$ cat src/rtl/llr_pair_scaler.sv
// rtl/llr_pair_scaler.sv - scales a strobed RE pair by a noise factor into four saturated soft values
// One shared multiplier walks the four samples over four CALC cycles; one packed word per strobe.
module llr_pair_scaler #(
    parameter int LLR_W = 8,
    parameter int SHIFT = 12
) (
    input  logic        i_core_clk,
    input  logic        i_rx_rstn,
    input  logic        i_start,
    input  logic [15:0] i_cur_user_re_amounts,
    input  logic        i_data_strobe,
    input  logic [15:0] i_re0_data_i,
    input  logic [15:0] i_re0_data_q,
    input  logic [15:0] i_re1_data_i,
    input  logic [15:0] i_re1_data_q,
    input  logic [15:0] i_noise_data,
    output logic        o_llr_valid,
    output logic [31:0] o_llr_data,
    output logic        o_llr_last,
    output logic        o_done,
    output logic        o_busy,
    output logic        o_overrun
);

    localparam logic [1:0] S_IDLE = 2'd0;
    localparam logic [1:0] S_WAIT = 2'd1;
    localparam logic [1:0] S_CALC = 2'd2;
    localparam logic [1:0] S_OUT  = 2'd3;

    localparam logic signed [33:0] ROUND  = 34'sd1 <<< (SHIFT - 1);
    localparam logic signed [33:0] SAT_HI = (34'sd1 <<< (LLR_W - 1)) - 34'sd1;
    localparam logic signed [33:0] SAT_LO = -SAT_HI;

    logic [1:0]             state_q, state_d;
    logic [1:0]             idx_q, idx_d;
    logic [15:0]            amounts_q, amounts_d;
    logic [16:0]            re_cnt_q, re_cnt_d;
    logic                   overrun_q, overrun_d;
    logic                   started_q, started_d;
    logic                   zero_done_q, zero_done_d;
    logic [3:0][15:0]       smp_q, smp_d;
    logic [15:0]            noise_q, noise_d;
    logic [2:0][LLR_W-1:0]  part_q, part_d;
    logic [31:0]            data_q, data_d;

    logic                   latch;
    logic                   last_word;
    logic                   odd_tail;
    logic signed [15:0]     smp_sel;
    logic signed [32:0]     prod;
    logic signed [33:0]     biased;
    logic signed [33:0]     shifted;
    logic [LLR_W-1:0]       sat_val;
    logic [LLR_W-1:0]       llr_val;

    assign last_word = (re_cnt_q + 17'd2) >= {1'b0, amounts_q};
    assign odd_tail  = (re_cnt_q + 17'd1) == {1'b0, amounts_q};

    // Noise is unsigned, so it enters the signed multiply with a zero sign bit.
    assign smp_sel = $signed(smp_q[idx_q]);
    assign prod    = smp_sel * $signed({1'b0, noise_q});
    assign biased  = {prod[32], prod} + ROUND;
    assign shifted = biased >>> SHIFT;

    always_comb begin
        if (shifted > SAT_HI) begin
            sat_val = SAT_HI[LLR_W-1:0];
        end else if (shifted < SAT_LO) begin
            sat_val = SAT_LO[LLR_W-1:0];
        end else begin
            sat_val = shifted[LLR_W-1:0];
        end
    end

    // An odd allocation ends on a half-filled pair: the RE1 lanes of that word are blanked.
    assign llr_val = (odd_tail && idx_q[1]) ? '0 : sat_val;

    always_comb begin
        state_d     = state_q;
        idx_d       = idx_q;
        amounts_d   = amounts_q;
        re_cnt_d    = re_cnt_q;
        overrun_d   = overrun_q;
        started_d   = started_q;
        zero_done_d = 1'b0;
        smp_d       = smp_q;
        noise_d     = noise_q;
        part_d      = part_q;
        data_d      = data_q;
        latch       = 1'b0;

        if (i_start) begin
            amounts_d = i_cur_user_re_amounts;
            re_cnt_d  = '0;
            overrun_d = 1'b0;
            started_d = 1'b1;
            idx_d     = '0;
            if (i_cur_user_re_amounts == 16'd0) begin
                state_d     = S_IDLE;
                zero_done_d = 1'b1;
            end else begin
                state_d = S_WAIT;
            end
        end else begin
            case (state_q)
                S_IDLE: begin
                    if (i_data_strobe && started_q) begin
                        overrun_d = 1'b1;
                    end
                end
                S_WAIT: begin
                    latch = i_data_strobe;
                end
                S_CALC: begin
                    if (i_data_strobe) begin
                        overrun_d = 1'b1;
                    end
                    idx_d = idx_q + 2'd1;
                    case (idx_q)
                        2'd0: part_d[0] = llr_val;
                        2'd1: part_d[1] = llr_val;
                        2'd2: part_d[2] = llr_val;
                        default: begin
                            data_d  = {llr_val, part_q[2], part_q[1], part_q[0]};
                            state_d = S_OUT;
                        end
                    endcase
                end
                default: begin
                    re_cnt_d = re_cnt_q + 17'd2;
                    if (last_word) begin
                        state_d = S_IDLE;
                    end else if (i_data_strobe) begin
                        latch = 1'b1;
                    end else begin
                        state_d = S_WAIT;
                    end
                end
            endcase

            if (latch) begin
                smp_d   = {i_re1_data_q, i_re1_data_i, i_re0_data_q, i_re0_data_i};
                noise_d = i_noise_data;
                idx_d   = '0;
                state_d = S_CALC;
            end
        end
    end

    always_ff @(posedge i_core_clk or negedge i_rx_rstn) begin
        if (!i_rx_rstn) begin
            state_q     <= S_IDLE;
            idx_q       <= '0;
            amounts_q   <= '0;
            re_cnt_q    <= '0;
            overrun_q   <= 1'b0;
            started_q   <= 1'b0;
            zero_done_q <= 1'b0;
            smp_q       <= '0;
            noise_q     <= '0;
            part_q      <= '0;
            data_q      <= '0;
        end else begin
            state_q     <= state_d;
            idx_q       <= idx_d;
            amounts_q   <= amounts_d;
            re_cnt_q    <= re_cnt_d;
            overrun_q   <= overrun_d;
            started_q   <= started_d;
            zero_done_q <= zero_done_d;
            smp_q       <= smp_d;
            noise_q     <= noise_d;
            part_q      <= part_d;
            data_q      <= data_d;
        end
    end

    // A start arriving in OUT aborts the word in the same cycle, hence the combinational gate.
    assign o_llr_valid = (state_q == S_OUT) && !i_start;
    assign o_llr_last  = o_llr_valid && last_word;
    assign o_done      = o_llr_last || zero_done_q;
    assign o_busy      = state_q != S_IDLE;
    assign o_overrun   = overrun_q;
    assign o_llr_data  = data_q;

endmodule
$ cat config.mk
export PLATFORM = ihp-sg13g2
export DESIGN_NAME = llr_pair_scaler
export DESIGN_NICKNAME = d
export VERILOG_FILES = /design/src/rtl/llr_pair_scaler.sv
export SDC_FILE = /design/constraint.sdc
export NUM_CORES = 1
export LEC_CHECK = 0
export BUFFER_PORTS_ARGS = -buffer_cell sg13g2_buf_4
export CAP_MARGIN = 15
export CORE_MARGIN = 20
export CORE_UTILIZATION = 45
export CTS_CLUSTER_DIAMETER = 200
export DETAILED_ROUTE_END_ITERATION = 10
export GPL_TIMING_DRIVEN = 0
export PLACE_DENSITY = 0.73
export REMOVE_ABC_BUFFERS = 1
export SLEW_MARGIN = 40
export SYNTH_ARGS = -nofsm -noshare
export SYNTH_HDL_FRONTEND = slang
export SYNTH_SLANG_ARGS = --single-unit
$ cat constraint.sdc
create_clock -name i_core_clk -period 4.2 [get_ports i_core_clk]
set_clock_uncertainty 0.1 [all_clocks]
set_input_delay 0.42 -clock i_core_clk [delete_from_list [all_inputs] [get_ports i_core_clk]]
set_output_delay 0.42 -clock i_core_clk [all_outputs]
set_load 0.05 [all_outputs]
$ cat ihp-sg13g2_excerpts/config.mk
# Some lines of ihp-sg13g2/config.mk
# A value set with ?= is a default, which the design's own settings replace.
export DONT_USE_CELLS += \
sg13g2_lgcp_1 \
sg13g2_sighold \
sg13g2_slgcp_1 \
sg13g2_dfrbp_2
export IO_PLACER_V ?= Metal2
export IO_PLACER_H ?= Metal3
export MIN_ROUTING_LAYER    ?= Metal2
export MAX_ROUTING_LAYER    ?= Metal5
$ cat ihp-sg13g2_excerpts/tech.lef
# Some lines of ihp-sg13g2/lef/sg13g2_tech.lef
LAYER Metal2
  TYPE ROUTING ;
  DIRECTION VERTICAL ;
  PITCH 0.48 ;
  WIDTH 0.20 ;
END Metal2
LAYER Metal3
  TYPE ROUTING ;
  DIRECTION HORIZONTAL ;
  PITCH 0.42 ;
  WIDTH 0.20 ;
END Metal3
LAYER Metal4
  TYPE ROUTING ;
  DIRECTION VERTICAL ;
  PITCH 0.48 ;
  WIDTH 0.20 ;
END Metal4
LAYER Metal5
  TYPE ROUTING ;
  DIRECTION HORIZONTAL ;
  PITCH 0.42 ;
  WIDTH 0.20 ;
END Metal5
# Some lines of ihp-sg13g2/lef/sg13g2_stdcell.lef
SITE CoreSite
  CLASS CORE ;
  SIZE 0.48 BY 3.78 ;
END CoreSite
$ cat ihp-sg13g2_excerpts/setRC.tcl
# Some lines of ihp-sg13g2/setRC.tcl
# Resistance in kohm and capacitance in pF, per um of wire. Final timing uses extracted values instead.
set_layer_rc -layer Metal2 -resistance 2.53519E-03 -capacitance 1.69121E-04
set_layer_rc -layer Metal3 -resistance 1.54329E-03 -capacitance 1.82832E-04
set_layer_rc -layer Metal4 -resistance 6.31424E-04 -capacitance 1.66454E-04
set_layer_rc -layer Metal5 -resistance 6.84051E-04 -capacitance 8.57431E-05
set_wire_rc -signal -resistance 2.07259E-03 -capacitance 1.73072E-04
set_wire_rc -clock -resistance 2.48603E-03 -capacitance 1.44812E-04
$ cat ihp-sg13g2_excerpts/cells.lib
/* Excerpt of the cell library that the flow read, with its values unchanged. Cells: for some kinds
   of gate, the type with the most instances after synthesis of the first run. Some cells of the
   worst setup path after layout of the first run are included. Delay tables are given for some arcs
   of that path. Other cells, attributes and tables are omitted. */
/* ihp-sg13g2/lib/sg13g2_stdcell_typ_1p20V_25C.lib */
library (sg13g2_stdcell_typ_1p20V_25C) {
  delay_model : table_lookup;
  capacitive_load_unit (1,pf);
  leakage_power_unit : "1pW";
  time_unit : "1ns";
  voltage_unit : "1V";
  input_threshold_pct_fall : 50;
  input_threshold_pct_rise : 50;
  nom_temperature : 25;
  nom_voltage : 1.2;
  output_threshold_pct_fall : 50;
  output_threshold_pct_rise : 50;
  slew_lower_threshold_pct_fall : 20;
  slew_lower_threshold_pct_rise : 20;
  slew_upper_threshold_pct_fall : 80;
  slew_upper_threshold_pct_rise : 80;
  operating_conditions (sg13g2_stdcell_typ_1p20V_25C) {
    process : 1;
    temperature : 25;
    voltage : 1.2;
  }
  lu_table_template (TIMING_DELAY_7x7ds1) {
    variable_1 : input_net_transition;
    variable_2 : total_output_net_capacitance;
  }
  cell (sg13g2_buf_1) {
    area : 7.2576;
    cell_leakage_power : 110.317;
    pin (X) {
      direction : "output";
      function : "A";
      max_capacitance : 0.3;
    }
    pin (A) {
      direction : "input";
      capacitance : 0.00226339;
      rise_capacitance : 0.00229273;
      fall_capacitance : 0.00223405;
    }
  }
  cell (sg13g2_nand2_1) {
    area : 7.2576;
    cell_leakage_power : 81.2456;
    pin (Y) {
      direction : "output";
      function : "!(A*B)";
      max_capacitance : 0.3;
    }
    pin (A) {
      direction : "input";
      capacitance : 0.00288593;
      rise_capacitance : 0.00292764;
      fall_capacitance : 0.00284422;
    }
    pin (B) {
      direction : "input";
      capacitance : 0.00297812;
      rise_capacitance : 0.00309603;
      fall_capacitance : 0.0028602;
    }
  }
  cell (sg13g2_nor3_2) {
    area : 16.3296;
    pin (Y) {
      direction : "output";
      function : "!(A+B+C)";
      max_capacitance : 0.6;
      timing () {
        related_pin : "C";
        timing_sense : negative_unate;
        timing_type : combinational;
        cell_rise (TIMING_DELAY_7x7ds1) {
          index_1 ("0.0186, 0.0966, 0.174, 0.3294, 0.6408, 1.263, 2.5074");
          index_2 ("0.001, 0.0468, 0.078, 0.1296, 0.216, 0.36, 0.6");
          values ( \
            "0.0462979, 0.253526, 0.390759, 0.617562, 0.997037, 1.62928, 2.68308", \
            "0.0695274, 0.282839, 0.420789, 0.648393, 1.02916, 1.66096, 2.71514", \
            "0.0837911, 0.313448, 0.451341, 0.678827, 1.05892, 1.69223, 2.74592", \
            "0.103388, 0.372808, 0.514885, 0.74282, 1.1224, 1.75539, 2.80949", \
            "0.131708, 0.469908, 0.631673, 0.872589, 1.25616, 1.88833, 2.94145", \
            "0.171893, 0.606864, 0.806901, 1.08925, 1.50625, 2.1514, 3.20189", \
            "0.229713, 0.794729, 1.05377, 1.40776, 1.91268, 2.63493, 3.73142" \
          );
        }
      }
    }
    pin (A) {
      direction : "input";
      capacitance : 0.00575969;
      rise_capacitance : 0.00569391;
      fall_capacitance : 0.00582547;
    }
    pin (B) {
      direction : "input";
      capacitance : 0.0057518;
      rise_capacitance : 0.00575015;
      fall_capacitance : 0.00575344;
    }
    pin (C) {
      direction : "input";
      capacitance : 0.00557185;
      rise_capacitance : 0.00574315;
      fall_capacitance : 0.00540054;
    }
  }
  cell (sg13g2_o21ai_1) {
    area : 9.072;
    cell_leakage_power : 126.64;
    pin (Y) {
      direction : "output";
      function : "!((A1+A2)*B1)";
      max_capacitance : 0.3;
    }
    pin (A1) {
      direction : "input";
      capacitance : 0.00337155;
      rise_capacitance : 0.00346418;
      fall_capacitance : 0.00327892;
    }
    pin (A2) {
      direction : "input";
      capacitance : 0.0033406;
      rise_capacitance : 0.00352754;
      fall_capacitance : 0.00315366;
    }
    pin (B1) {
      direction : "input";
      capacitance : 0.00320963;
      rise_capacitance : 0.00329962;
      fall_capacitance : 0.00311964;
    }
  }
  cell (sg13g2_xnor2_1) {
    area : 14.5152;
    cell_leakage_power : 194.767;
    pin (Y) {
      direction : "output";
      function : "!(A^B)";
      max_capacitance : 0.3;
      timing () {
        related_pin : "A";
        timing_sense : non_unate;
        timing_type : combinational;
        cell_fall (TIMING_DELAY_7x7ds1) {
          index_1 ("0.0186, 0.0966, 0.174, 0.3294, 0.6408, 1.263, 2.5074");
          index_2 ("0.001, 0.0234, 0.039, 0.0648, 0.108, 0.18, 0.3");
          values ( \
            "0.0484446, 0.143705, 0.208369, 0.315082, 0.493501, 0.790725, 1.28599", \
            "0.0771565, 0.180533, 0.245791, 0.352727, 0.531286, 0.828727, 1.32394", \
            "0.0959418, 0.212407, 0.280224, 0.388321, 0.567113, 0.86474, 1.36094", \
            "0.121883, 0.265173, 0.340749, 0.455482, 0.637752, 0.935898, 1.43133", \
            "0.155637, 0.347975, 0.440099, 0.571461, 0.76965, 1.07788, 1.57575", \
            "0.196642, 0.470174, 0.590158, 0.755653, 0.989255, 1.33343, 1.85695", \
            "0.25427, 0.635361, 0.806141, 1.02867, 1.32892, 1.74617, 2.34417" \
          );
        }
      }
    }
    pin (A) {
      direction : "input";
      capacitance : 0.00562179;
      rise_capacitance : 0.00565498;
      fall_capacitance : 0.0055886;
    }
    pin (B) {
      direction : "input";
      capacitance : 0.00508831;
      rise_capacitance : 0.00510961;
      fall_capacitance : 0.00506701;
    }
  }
}
The excerpt's cells in the synthesized netlist of the first run
{"cell": "nand2_1", "count": 387, "area_um2": 2808.7}
{"cell": "o21ai_1", "count": 302, "area_um2": 2739.7}
{"cell": "xnor2_1", "count": 290, "area_um2": 4209.4}
{"cell": "buf_1", "count": 279, "area_um2": 2024.9}
{"cell": "nor3_2", "count": 2, "area_um2": 32.7}
{"cell": "types not in the excerpt (34)", "count": 1946, "area_um2": 28583.3}
{"cell": "total", "count": 3206, "area_um2": 40398.6}

Worst setup path after layout of the first run, arc by arc
Loads are pin plus wire capacitance. Wire resistance can move a delay away from a plain table lookup.
{"block": "layout_launch", "path_kind": "register to register", "launch_clock_arrival_ns": 0.2938}
{"cell": "dfrbpq_2", "pins": "CLK -> Q", "edges": "rise -> rise", "input_wire_delay_ns": 0.0000, "input_slew_ns": 0.0223, "load_pF": 0.0536, "cell_delay_ns": 0.2487, "t_out_ns": 0.5425}
{"cell": "buf_8", "pins": "A -> X", "edges": "rise -> rise", "input_wire_delay_ns": 0.0038, "input_slew_ns": 0.1154, "load_pF": 0.0607, "cell_delay_ns": 0.1221, "t_out_ns": 0.6684}
{"cell": "buf_4", "pins": "A -> X", "edges": "rise -> rise", "input_wire_delay_ns": 0.0012, "input_slew_ns": 0.0454, "load_pF": 0.0416, "cell_delay_ns": 0.1181, "t_out_ns": 0.7877}
{"cell": "buf_2", "pins": "A -> X", "edges": "rise -> rise", "input_wire_delay_ns": 0.0002, "input_slew_ns": 0.0567, "load_pF": 0.0258, "cell_delay_ns": 0.1124, "t_out_ns": 0.9003}
{"cell": "and2_1", "pins": "A -> X", "edges": "rise -> rise", "input_wire_delay_ns": 0.0002, "input_slew_ns": 0.0626, "load_pF": 0.0172, "cell_delay_ns": 0.1346, "t_out_ns": 1.0351}
{"cell": "buf_4", "pins": "A -> X", "edges": "rise -> rise", "input_wire_delay_ns": 0.0001, "input_slew_ns": 0.0837, "load_pF": 0.0476, "cell_delay_ns": 0.1438, "t_out_ns": 1.1790}
{"cell": "a22oi_1", "pins": "A2 -> Y", "edges": "rise -> fall", "input_wire_delay_ns": 0.0006, "input_slew_ns": 0.0636, "load_pF": 0.0123, "cell_delay_ns": 0.1158, "t_out_ns": 1.2954}
{"cell": "buf_2", "pins": "A -> X", "edges": "fall -> fall", "input_wire_delay_ns": 0.0001, "input_slew_ns": 0.1029, "load_pF": 0.0188, "cell_delay_ns": 0.1236, "t_out_ns": 1.4192}
{"cell": "a21o_1", "pins": "A2 -> X", "edges": "fall -> fall", "input_wire_delay_ns": 0.0001, "input_slew_ns": 0.0425, "load_pF": 0.0180, "cell_delay_ns": 0.1592, "t_out_ns": 1.5784}
{"cell": "a221oi_1", "pins": "A2 -> Y", "edges": "fall -> rise", "input_wire_delay_ns": 0.0002, "input_slew_ns": 0.0739, "load_pF": 0.0124, "cell_delay_ns": 0.2418, "t_out_ns": 1.8203}
{"cell": "o21ai_1", "pins": "A1 -> Y", "edges": "rise -> fall", "input_wire_delay_ns": 0.0001, "input_slew_ns": 0.2140, "load_pF": 0.0116, "cell_delay_ns": 0.1539, "t_out_ns": 1.9743}
{"cell": "a22oi_1", "pins": "B1 -> Y", "edges": "fall -> rise", "input_wire_delay_ns": 0.0002, "input_slew_ns": 0.1057, "load_pF": 0.0189, "cell_delay_ns": 0.2010, "t_out_ns": 2.1756}
{"cell": "(+17 left out)"}
{"cell": "o21ai_1", "pins": "B1 -> Y", "edges": "fall -> rise", "input_wire_delay_ns": 0.0001, "input_slew_ns": 0.0740, "load_pF": 0.0060, "cell_delay_ns": 0.0638, "t_out_ns": 4.0021}
{"cell": "buf_2", "pins": "A -> X", "edges": "rise -> rise", "input_wire_delay_ns": 0.0001, "input_slew_ns": 0.1064, "load_pF": 0.0194, "cell_delay_ns": 0.1251, "t_out_ns": 4.1272}
{"cell": "xnor2_1", "pins": "A -> Y", "edges": "rise -> fall", "input_wire_delay_ns": 0.0002, "input_slew_ns": 0.0518, "load_pF": 0.0068, "cell_delay_ns": 0.0862, "t_out_ns": 4.2136}
{"cell": "or3_1", "pins": "A -> X", "edges": "fall -> fall", "input_wire_delay_ns": 0.0000, "input_slew_ns": 0.0601, "load_pF": 0.0066, "cell_delay_ns": 0.1660, "t_out_ns": 4.3797}
{"cell": "nor4_2", "pins": "A -> Y", "edges": "fall -> rise", "input_wire_delay_ns": 0.0001, "input_slew_ns": 0.0436, "load_pF": 0.0079, "cell_delay_ns": 0.1610, "t_out_ns": 4.5407}
{"cell": "nand4_1", "pins": "D -> Y", "edges": "rise -> fall", "input_wire_delay_ns": 0.0001, "input_slew_ns": 0.1360, "load_pF": 0.0035, "cell_delay_ns": 0.1380, "t_out_ns": 4.6788}
{"cell": "buf_2", "pins": "A -> X", "edges": "fall -> fall", "input_wire_delay_ns": 0.0000, "input_slew_ns": 0.1024, "load_pF": 0.0148, "cell_delay_ns": 0.1180, "t_out_ns": 4.7969}
{"cell": "nor3_2", "pins": "C -> Y", "edges": "fall -> rise", "input_wire_delay_ns": 0.0003, "input_slew_ns": 0.0369, "load_pF": 0.0113, "cell_delay_ns": 0.0988, "t_out_ns": 4.8959}
{"cell": "buf_2", "pins": "A -> X", "edges": "rise -> rise", "input_wire_delay_ns": 0.0002, "input_slew_ns": 0.1047, "load_pF": 0.0193, "cell_delay_ns": 0.1243, "t_out_ns": 5.0204}
{"cell": "o21ai_1", "pins": "A2 -> Y", "edges": "rise -> fall", "input_wire_delay_ns": 0.0004, "input_slew_ns": 0.0516, "load_pF": 0.0094, "cell_delay_ns": 0.0866, "t_out_ns": 5.1074}
{"cell": "buf_4", "pins": "A -> X", "edges": "fall -> fall", "input_wire_delay_ns": 0.0001, "input_slew_ns": 0.0735, "load_pF": 0.0234, "cell_delay_ns": 0.1043, "t_out_ns": 5.2118}
{"cell": "o21ai_1", "pins": "A2 -> Y", "edges": "fall -> rise", "input_wire_delay_ns": 0.0003, "input_slew_ns": 0.0331, "load_pF": 0.0042, "cell_delay_ns": 0.0870, "t_out_ns": 5.2991}
{"block": "layout_path_end", "arrival_time_ns": 5.2992, "required_ns": 4.2626, "slack_ns": -1.0366}

==> metrics.md, run 1 <==
| Metric | Value |
|---|---|
| Total congestion overflow | 0 |
| Origin of the worst min-delay path | i_noise_data[8] |
| Syn_area_per_cell | 12.6 µm² |
| Setup_tns | -29.90 ns |
| CP max stage delay | 0.25 ns |
| Routed wl Metal3 | 44500 µm |
| Global-route Metal3 utilization | 17.6% |
| Post-synthesis cell type count | 39 |
| Pre-CTS WS | -3.10 ns |
| Finish-stage setup viols | 32 |
| Number of port buffers | 136 |
| Total core area | 88200 µm² |
| Routability cong. | 0.536 |
| Cells after Synth | 3206 |
| Syn-to-layout area delta | 17.1% |
| # hold bufs at CTS | 0 |
| Tightest Hold Check Type | in2reg |
| Tot GR Track Use | 11.5% |
| Final Critical Period | 5.24 ns |
| Failing checks | fanout limit, setup timing |
| Cell mode on critical path | buf_1 |
| Sequential area share after synthesis | 21.2% |
| Pin count of the biggest net entering global routing | 17 |
| Die area | 115000 µm² |
| Max Root-Sink Buffers | 3 |
| Fmax | 0.191 GHz |
| Fill cells | 4911 |
| Ratio of cells with drive above 1 in the final layout | 12.9% |
| First-pass GRT wire length | 158000 µm |
| Post-DP Area | 40500 µm² |
| WL/cell | 29.1 µm |
| Metal4 WL | 12600 µm |
| Final period util | 125% |
| CP Launch Type | flop |
| WP data required | 4.26 ns |
| Hold path cells | 3 |
| Die H | 340 µm |
| WL final | 106000 µm |
| Ports | 137 |
| Via density | 6.77 |
| Mapped Area | 40400 µm² |
| TritonCTS buffer count | 49 |
| Vias in the first global route | 22791 |
| Metal2 WL | 47800 µm |
| PnR worst setup slack | -1.04 ns |
| FF-to-FF setup slack | -1.04 ns |
| Post-synth top flop | dfrbpq_1 |
| Pre-antenna DRT Iters | 5 |
| Worst slew pin tran | 0.401 ns |
| Grt peak-use layer | Metal2 |
| Hold Fails Final Rpt | 0 |
| HPWL Detailed | 78800 µm |
| Critical path class | reg2reg |
| H-tree depth | 5 |
| Top cells by area, synth | dfrbpq_1 (21%), xnor2_1 (10%), nand2_1 (7.0%) |
| Crit Path Max Fanout | 8 |
| CP Capture Type | flop |
| Starting density of the core | 45.8% |
| Synth area leader | dfrbpq_1 |
| Placed cell count | 3163 |
| Slowest-stage cell, CP | dfrbpq_2 |
| Post-route ant nets | 0 |
| CTS sink count | 175 |
| Pins Over Slew Limit | 0 |
| Post-synthesis sequential element count | 175 |
| Metal4 usage | 1.67% |
| Std cell rows | 78 |
| Critical Path AT | 5.30 ns |
| Reg2reg start | idx_q[0] |
| Status | finished, violations left |
| Die Wd | 340 µm |
| Antenna violations before repair | 0 |
| Synthesis Warnings | 1 |
| Max-cap viol count | 0 |
| R2R depth | 40 |
| Root buffer cell | buf_16 |
| Final Cell Area | 47300 µm² |
| Drc violations | 0 |
| TritonCTS clock tree | done |
| Num tapcells | 0 |
| Fin cells | 3633 |
| Worst slew margin | 84.0% |
| Yosys top cell area share | 21.2% |
| Reg clk slew, reported paths | 0.02 ns |
| Reg2Reg Capture Point | o_llr_data[25] |
| Antenna cell count | 0 |
| Min-Delay Endpoint | noise_q[8] |
| Pins over their fanout limit | 1 |
| Metal2 Usage GRT | 27.6% |
| Initial DRC Count | 1849 |
| NumNets Final | 3720 |
| Via count | 24613 |
| Clock Latency Late Sink | 0.30 ns |
| RSZ-0062 raised after global routing | yes |
## cells in the final DEF (no fill, tap or decap), types with 4 or more instances in the layout
cell,count
dfrbpq_1,169
nand3b_1,22
nor2b_2,9
nor2_2,12
or4_1,4
nand2b_1,57
mux2_1,129
nand4_1,54
or3_1,28
buf_4,174
xor2_1,156
or2_1,65
nand3_1,95
mux4_1,19
a21oi_1,147
and4_1,16
a21o_1,91
inv_1,87
nor4_2,9
a221oi_1,31
nand2_1,380
dfrbpq_2,6
a22oi_1,165
and3_1,31
buf_2,92
nor2_1,200
buf_1,447
nor4_1,18
nor3_2,12
buf_8,34
nor2b_1,38
mux2_2,15
buf_16,54
a21oi_2,29
nor3_1,43
o21ai_1,302
nand2_2,9
and2_2,6
xnor2_1,290
and2_1,80
## layout make-up
| cell class | instances | area, µm² | area share (%) |
|---|---|---|---|
| clock buffer | 49 | 2220 | 4.70 |
| clock inverter | 15 | 81.6 | 0.173 |
| inverter | 73 | 399 | 0.844 |
| multi-input combinational | 2569 | 28400 | 60.0 |
| sequential | 175 | 8580 | 18.1 |
| timing repair buffer | 752 | 7630 | 16.1 |
## worst max-delay path: cells and delay by family (launching register included)
family          cells  cell delay, ns
simple gates        9            1.24
compound gates     11            1.40
xor+xnor            3            0.43
buf+inv            17            1.68
flops               1            0.25
## stage by stage
step                util [%]  hold WS [ns]
floorplan                  -         0.162
global placement        44.2         0.172
detailed placement      45.9         0.178
CTS                     52.6         0.114
global route            53.6         0.134
finish                  53.6         0.178
## state kept, by name (all words and copies together), names as in the netlist
register     cells
o_overrun        1
zero_done_q      1
re_cnt_q        16
noise_q         16
started_q        1
smp_q           64
o_llr_data      32
state_q          2
idx_q            2
part_q          24
amounts_q       16
## kinds of logic after synthesis
| logic type | share of synthesized area, % |
|---|---|
| simple gates | 25.6 |
| xor+xnor | 16.0 |
| mux | 8.27 |
| compound gates | 19.4 |
| buf+inv | 9.49 |
| flops | 21.2 |
## what timing repair did
action	4_1_cts	5_1_grt
pin swaps	220	126
setup buffers	333	87
gates resized for setup	225	62
setup endpoints to repair	107	108
## Yosys cell counts, drive strengths merged, types with 66 or more instances
cell type and n:
dfrbpq 175, a21oi 176, and2 86, mux2 144, o21ai 302, nand3 95
nand2 389, a21o 94, or2 66, xnor2 290, inv 73, a22oi 165
nor2 212, buf 389, xor2 156
## worst max-delay path by stage
stage	from	endpoint	slack [ns]	depth (start not counted)
2_1_floorplan	re_cnt_q[1]	noise_q[10]	-1.61	22
3_3_place_gp	re_cnt_q[1]	smp_q[5]	-3.76	23
3_5_place_dp	idx_q[1]	o_llr_data[27]	-3.10	32
4_1_cts	idx_q[1]	o_llr_data[27]	-0.84	37
5_1_grt	idx_q[1]	o_llr_data[25]	-1.33	38
6_report	idx_q[0]	o_llr_data[25]	-1.04	40
## metal layers
| layer | vias up | part of all wire [%] |
|---|---|---|
| Metal1 | 11901 | - |
| Metal2 | 11134 | 45 |
| Metal3 | 1494 | 42 |
| Metal4 | 84 | 12 |
| Metal5 | - | 0.79 |
Power of run 1 is left out: the tool's default activity adds up to more than one toggle a clock period on the data nets, which glitch-free logic cannot reach.
==> run 2: changes to the inputs <==
- CORE_MARGIN: 20 -> default
==> run 2 against run 1 <==
Compared with the run above:
- the flow still finishes with violations (fanout limit, setup timing)
- utilization up 0.30 points
- setup slack worse by 0.11 ns
- critical path type unchanged
- cell area up 0.55%
- fmax down 2.1%
- critical path depth unchanged
- global-route usage up 0.34 points
- sequential share of layout area down 0.092 points
==> metrics.md, run 2 (synthesis results as in run 1) <==
| Metric | Value |
|---|---|
| Critical Path AT | 5.42 ns (+0.12 ns) |
| Tot GR Track Use | 11.8% (+0.34 points) |
| Antenna cell count | 0 (unchanged) |
| Die Wd | 335 µm (-1.5%) |
| Die area | 112000 µm² (-2.9%) |
| Ports | 137 (unchanged) |
| Vias in the first global route | 23135 (+1.5%) |
| Metal2 Usage GRT | 27.4% (-0.14 points) |
| Std cell rows | 78 (unchanged) |
| Number of port buffers | 136 (unchanged) |
| Pins over their fanout limit | 1 (unchanged) |
| Worst slew margin | 86.2% (+2.2 points) |
| Slowest-stage cell, CP | nor4_2 |
| Crit Path Max Fanout | 8 (unchanged) |
| Final Cell Area | 47600 µm² (+0.55%) |
| Pre-antenna DRT Iters | 5 (unchanged) |
| Ratio of cells with drive above 1 in the final layout | 13.9% (+0.99 points) |
| CP max stage delay | 0.22 ns (-0.03 ns) |
| Global-route Metal3 utilization | 18.5% (+0.83 points) |
| First-pass GRT wire length | 157000 µm (-0.21%) |
| Min Hold Slack | 0.173 ns (-0.00573 ns) |
| WL/cell | 29.0 µm (-0.50%) |
| Final Critical Period | 5.35 ns (+0.110 ns) |
| Pins Over Slew Limit | 0 (unchanged) |
| CTS sink count | 175 (unchanged) |
| Via density | 6.76 (-0.22%) |
| Fill cells | 4905 (-0.12%) |
| TritonCTS clock tree | done |
| CP Capture Type | flop |
| WL final | 105000 µm (-0.31%) |
| Total core area | 88200 µm² (unchanged) |
| Final period util | 127% (+2.6 points) |
| Routability cong. | 0.532 (-0.62%) |
| CP top delay family | buffers and inverters |
| Worst slew pin tran | 0.345 ns (-0.0553 ns) |
| Max FFs per register | 64 (unchanged) |
| Top reg by flops | smp_q |
| Drc violations | 0 (unchanged) |
| Pin count of the biggest net entering global routing | 17 (unchanged) |
| CP Launch Type | flop |
| Max-cap viol count | 0 (unchanged) |
| Reg clk slew, reported paths | 0.02 ns (about the same) |
| Util after Layout | 53.9% (+0.30 points) |
| Die H | 335 µm (-1.5%) |
| Max Root-Sink Buffers | 3 (unchanged) |
| Antenna violations before repair | 1 (+1) |
| Initial DRC Count | 1913 (+3.5%) |
| Starting density of the core | 45.8% (unchanged) |
| RSZ-0062 raised after global routing | yes |
| PnR worst setup slack | -1.15 ns (-0.110 ns) |
| Most frequent cells in the layout | buf_1 (440), nand2_1 (372), o21ai_1 (302), xnor2_1 (290), nor2_1 (193) |
| Cell mode on critical path | buf_1 |
| Failing checks | fanout limit, setup timing |
| Critical path class | reg2reg |
| Grt peak-use layer | Metal2 |
| Finish-stage setup viols | 32 (unchanged) |
| Num tapcells | 0 (unchanged) |
| Metal4 usage | 2.40% (+0.73 points) |
| Fmax | 0.187 GHz (-2.1%) |
| NumNets Final | 3727 (+0.19%) |
| Clock Latency Late Sink | 0.31 ns (about the same) |
| Commonest non-fill, non-tap cell in the layout | buf_1 |
| Via count | 24606 (-0.028%) |
| Root buffer cell | buf_16 |
| Buf/Inv on CP | 15 (-2) |
| HPWL Detailed | 78500 µm (-0.48%) |
| TritonCTS buffer count | 49 (unchanged) |
| Hold Fails Final Rpt | 0 (unchanged) |
| Tightest Hold Check Type | in2reg |
| H-tree depth | 5 (unchanged) |
| Syn-to-layout area delta | 17.7% |
| Total congestion overflow | 0 (unchanged) |
| Post-route ant nets | 0 (unchanged) |
| WP data required | 4.27 ns (about the same) |
| Status | finished, violations left |
| Post-DP Area | 40500 µm² (about the same) |
[run 2: per-layer routing]
layer   wire, µm  up-vias
Metal1         -    11918
Metal2     47800    11074
Metal3     44400     1504
Metal4     12500      110
Metal5       736        -
[run 2: path summary, 6_finish.rpt]
kind	from	to	slack (ns)	cells past startpoint
setup / recovery	idx_q[1]	part_q[22]	-1.15	40
hold / removal	i_noise_data[8]	noise_q[8]	0.17	3
setup reg to reg	idx_q[1]	part_q[22]	-1.15	40
hold reg to reg	part_q[5]	part_q[5]	0.18	2
max in group asynchronous	i_rx_rstn	noise_q[12]	2.39	6
min in group asynchronous	i_rx_rstn	part_q[13]	0.41	2
[run 2: per-stage QoR]
step / std cells / setup TNS [ns] / setup slack, ns
final: 3640 / -33.27 / -1.15
after detailed placement: 3164 / -126.70 / -3.11
after global placement: 2953 / -390.25 / -3.89
after floorplan: 2817 / -168.29 / -1.61
after global routing: 3640 / -43.64 / -1.48
after CTS: 3560 / -23.67 / -0.841
[run 2: final cells by class]
cell class                 count  area (µm²)  share of cell area [%]
multi-input combinational   2569       28400                    59.8
sequential                   175        8590                    18.1
timing repair buffer         759        7830                    16.5
clock buffer                  49        2220                    4.67
inverter                      73         399                   0.839
clock inverter                15        81.6                   0.172
[run 2: repair_timing]
action / CTS / global route
endpoints found under the hold margin: 0 / 0
setup buffers: 338 / 91
pin swaps: 213 / 141
hold buffers: 0 / 0
setup endpoints to repair: 108 / 99
gates resized for setup: 246 / 96
[run 2: worst reg2reg max path: cells and delay by family, from the launching register on]
kind	cells	stage delay (ns)
AND/OR/NAND/NOR	11	1.40
XOR/XNOR	2	0.30
AO/OA/AOI/OAI	10	1.38
multiplexers	2	0.35
flip-flops	1	0.19
buffers and inverters	15	1.51
Power of run 2 is left out for the same reason.
==> run 3: changes to the inputs <==
- PLACE_DENSITY: 0.73 -> 0.7
- clock period: 4.2 -> 5.6 ns (I/O delays scaled with it)
==> run 3 against run 2 <==
Compared with the run above:
- the flow finishes with violations (fanout limit)
- critical path depth shrank 3
- final cell count shrank 3.6%
- sequential share of layout area grew 0.64 points
- flip-flop and latch count is the same
- via count shrank 4.4%
- critical path type unchanged
- largest cell class unchanged
==> metrics.md, run 3 (synthesis results as in run 1) <==
| Metric | Value |
|---|---|
| Crit Path Max Fanout | 8 (unchanged) |
| Grt peak-use layer | Metal2 |
| Via density | 6.70 (-0.85%) |
| Die H | 335 µm (unchanged) |
| Util after Layout | 52.0% (-1.9 points) |
| Reg clk slew, reported paths | 0.02 ns (about the same) |
| Tot GR Track Use | 11.3% (-0.53 points) |
| Clock Latency Late Sink | 0.31 ns (about the same) |
| FF-to-FF setup slack | 0.23 ns (+1.38 ns) |
| HPWL Detailed | 78600 µm (+0.19%) |
| Max Root-Sink Buffers | 3 (unchanged) |
| Root buffer cell | buf_16 |
| Tightest Hold Check Type | reg2reg |
| Global-route Metal3 utilization | 18.3% (-0.13 points) |
| Buf/Inv on CP | 12 (-3) |
| NumNets Final | 3597 (-3.5%) |
| H-tree depth | 5 (unchanged) |
| Pins over their fanout limit | 1 (unchanged) |
| Cell mode on critical path | buf_2 |
| TritonCTS clock tree | done |
| Num tapcells | 0 (unchanged) |
| CP top delay family | buffers and inverters |
| Antenna violations before repair | 0 (-1) |
| Metal2 Usage GRT | 26.5% (-0.98 points) |
| WL final | 102000 µm (-3.7%) |
| PnR worst setup slack | 0.231 ns (+1.38 ns) |
| Finish-stage setup viols | 0 (-100%) |
| Worst slew margin | 85.9% (-0.34 points) |
| Commonest non-fill, non-tap cell in the layout | nand2_1 |
| Setup_tns | 0 ns (+33.27 ns) |
| Final period util | 95.9% (-31 points) |
| Most frequent cells in the layout | nand2_1 (380), buf_1 (358), o21ai_1 (302), xnor2_1 (290), nor2_1 (205) |
| WP data required | 5.69 ns (+1.42 ns) |
| CP Capture Type | flop |
| WL/cell | 29.0 µm (about the same) |
| Initial DRC Count | 1724 (-9.9%) |
| Total core area | 88200 µm² (unchanged) |
| # hold bufs at CTS | 0 (unchanged) |
| Die Wd | 335 µm (unchanged) |
| Max-cap viol count | 0 (unchanged) |
| Final Critical Period | 5.37 ns (+0.0223 ns) |
| Starting density of the core | 45.8% (unchanged) |
| Top reg by flops | smp_q |
| Routability cong. | 0.524 (-1.6%) |
| Pin count of the biggest net entering global routing | 17 (unchanged) |
| Via count | 23526 (-4.4%) |
| Pins Over Slew Limit | 0 (unchanged) |
| Ratio of cells with drive above 1 in the final layout | 11.5% (-2.4 points) |
| Slowest-stage cell, CP | and4_2 |
| TritonCTS buffer count | 49 (unchanged) |
| Antenna cell count | 0 (unchanged) |
| First-pass GRT wire length | 150000 µm (-5.0%) |
| Pre-CTS WS | -1.94 ns (+1.17 ns) |
| Pre-antenna DRT Iters | 5 (unchanged) |
| Drc violations | 0 (unchanged) |
| Max FFs per register | 64 (unchanged) |
| Critical path class | reg2reg |
| Fmax | 0.186 GHz (-0.42%) |
| Syn-to-layout area delta | 13.5% |
| Fill cells | 5206 (+6.1%) |
| Metal4 usage | 0.908% (-1.5 points) |
| Total congestion overflow | 0 (unchanged) |
| Die area | 112000 µm² (unchanged) |
| Ports | 137 (unchanged) |
| Std cell rows | 78 (unchanged) |
| Hold Fails Final Rpt | 0 (unchanged) |
| Worst slew pin tran | 0.354 ns (+0.00849 ns) |
| Vias in the first global route | 21905 (-5.3%) |
| Status | finished, violations left |
| Critical Path AT | 5.46 ns (+0.04 ns) |
| Min Hold Slack | 0.182 ns (+0.00927 ns) |
| CTS sink count | 175 (unchanged) |
| Post-route ant nets | 0 (unchanged) |
| CP Launch Type | flop |
| CP max stage delay | 0.27 ns (+0.05 ns) |
| Number of port buffers | 136 (unchanged) |
| Failing checks | fanout limit |
-- run 3: changes by cell type in the layout (fill, tap and decap cells not counted), sizes merged --
cell,before,now
buf,808,678
-- run 3: layout make-up --
| type | count | area, µm² | share of cell area, % |
|---|---|---|---|
| clock buffers | 49 | 2220 | 4.84 |
| clock inverters | 15 | 81.6 | 0.178 |
| inverters | 73 | 399 | 0.870 |
| multi-input cells | 2569 | 28300 | 61.6 |
| flip-flops and latches | 175 | 8580 | 18.7 |
| repair buffers | 629 | 6330 | 13.8 |
-- run 3: path summary, 6_finish.rpt --
check	startpoint	end	depth (start not counted)
hold / removal	part_q[12]	part_q[12]	2
min in group asynchronous	i_rx_rstn	part_q[13]	3
hold reg to reg	part_q[12]	part_q[12]	2
setup reg to reg	noise_q[3]	part_q[17]	37
setup / recovery	noise_q[3]	part_q[17]	37
max in group asynchronous	i_rx_rstn	smp_q[40]	7
-- run 3: routing by layer --
layer | routed length [µm] | up-vias | part of all wire [%]
Metal1 | - | 11660 | -
Metal2 | 47400 | 10658 | 47
Metal3 | 44400 | 1145 | 44
Metal4 | 9100 | 63 | 9.0
Metal5 | 749 | - | 0.74
-- run 3: per-stage QoR --
stage | cell area, µm² | std cells
after floorplan | 37000 | 2817
after global placement | 38900 | 2953
after global routing | 45900 | 3510
final | 45900 | 3510
after detailed placement | 40500 | 3162
after CTS | 43900 | 3333
-- run 3: worst min-delay path, stage by stage (launching register included) --
cell and delay, ns:
dfrbpq_1 0.17, nand2_1 0.04, o21ai_1 0.04
-- run 3: what timing repair did --
item | 4_1_cts | 5_1_grt
endpoints found under the setup margin | 32 | 32
gates resized for setup | 66 | 126
setup buffers | 115 | 182
pin swaps | 71 | 153
Power of run 3 is left out for the same reason.
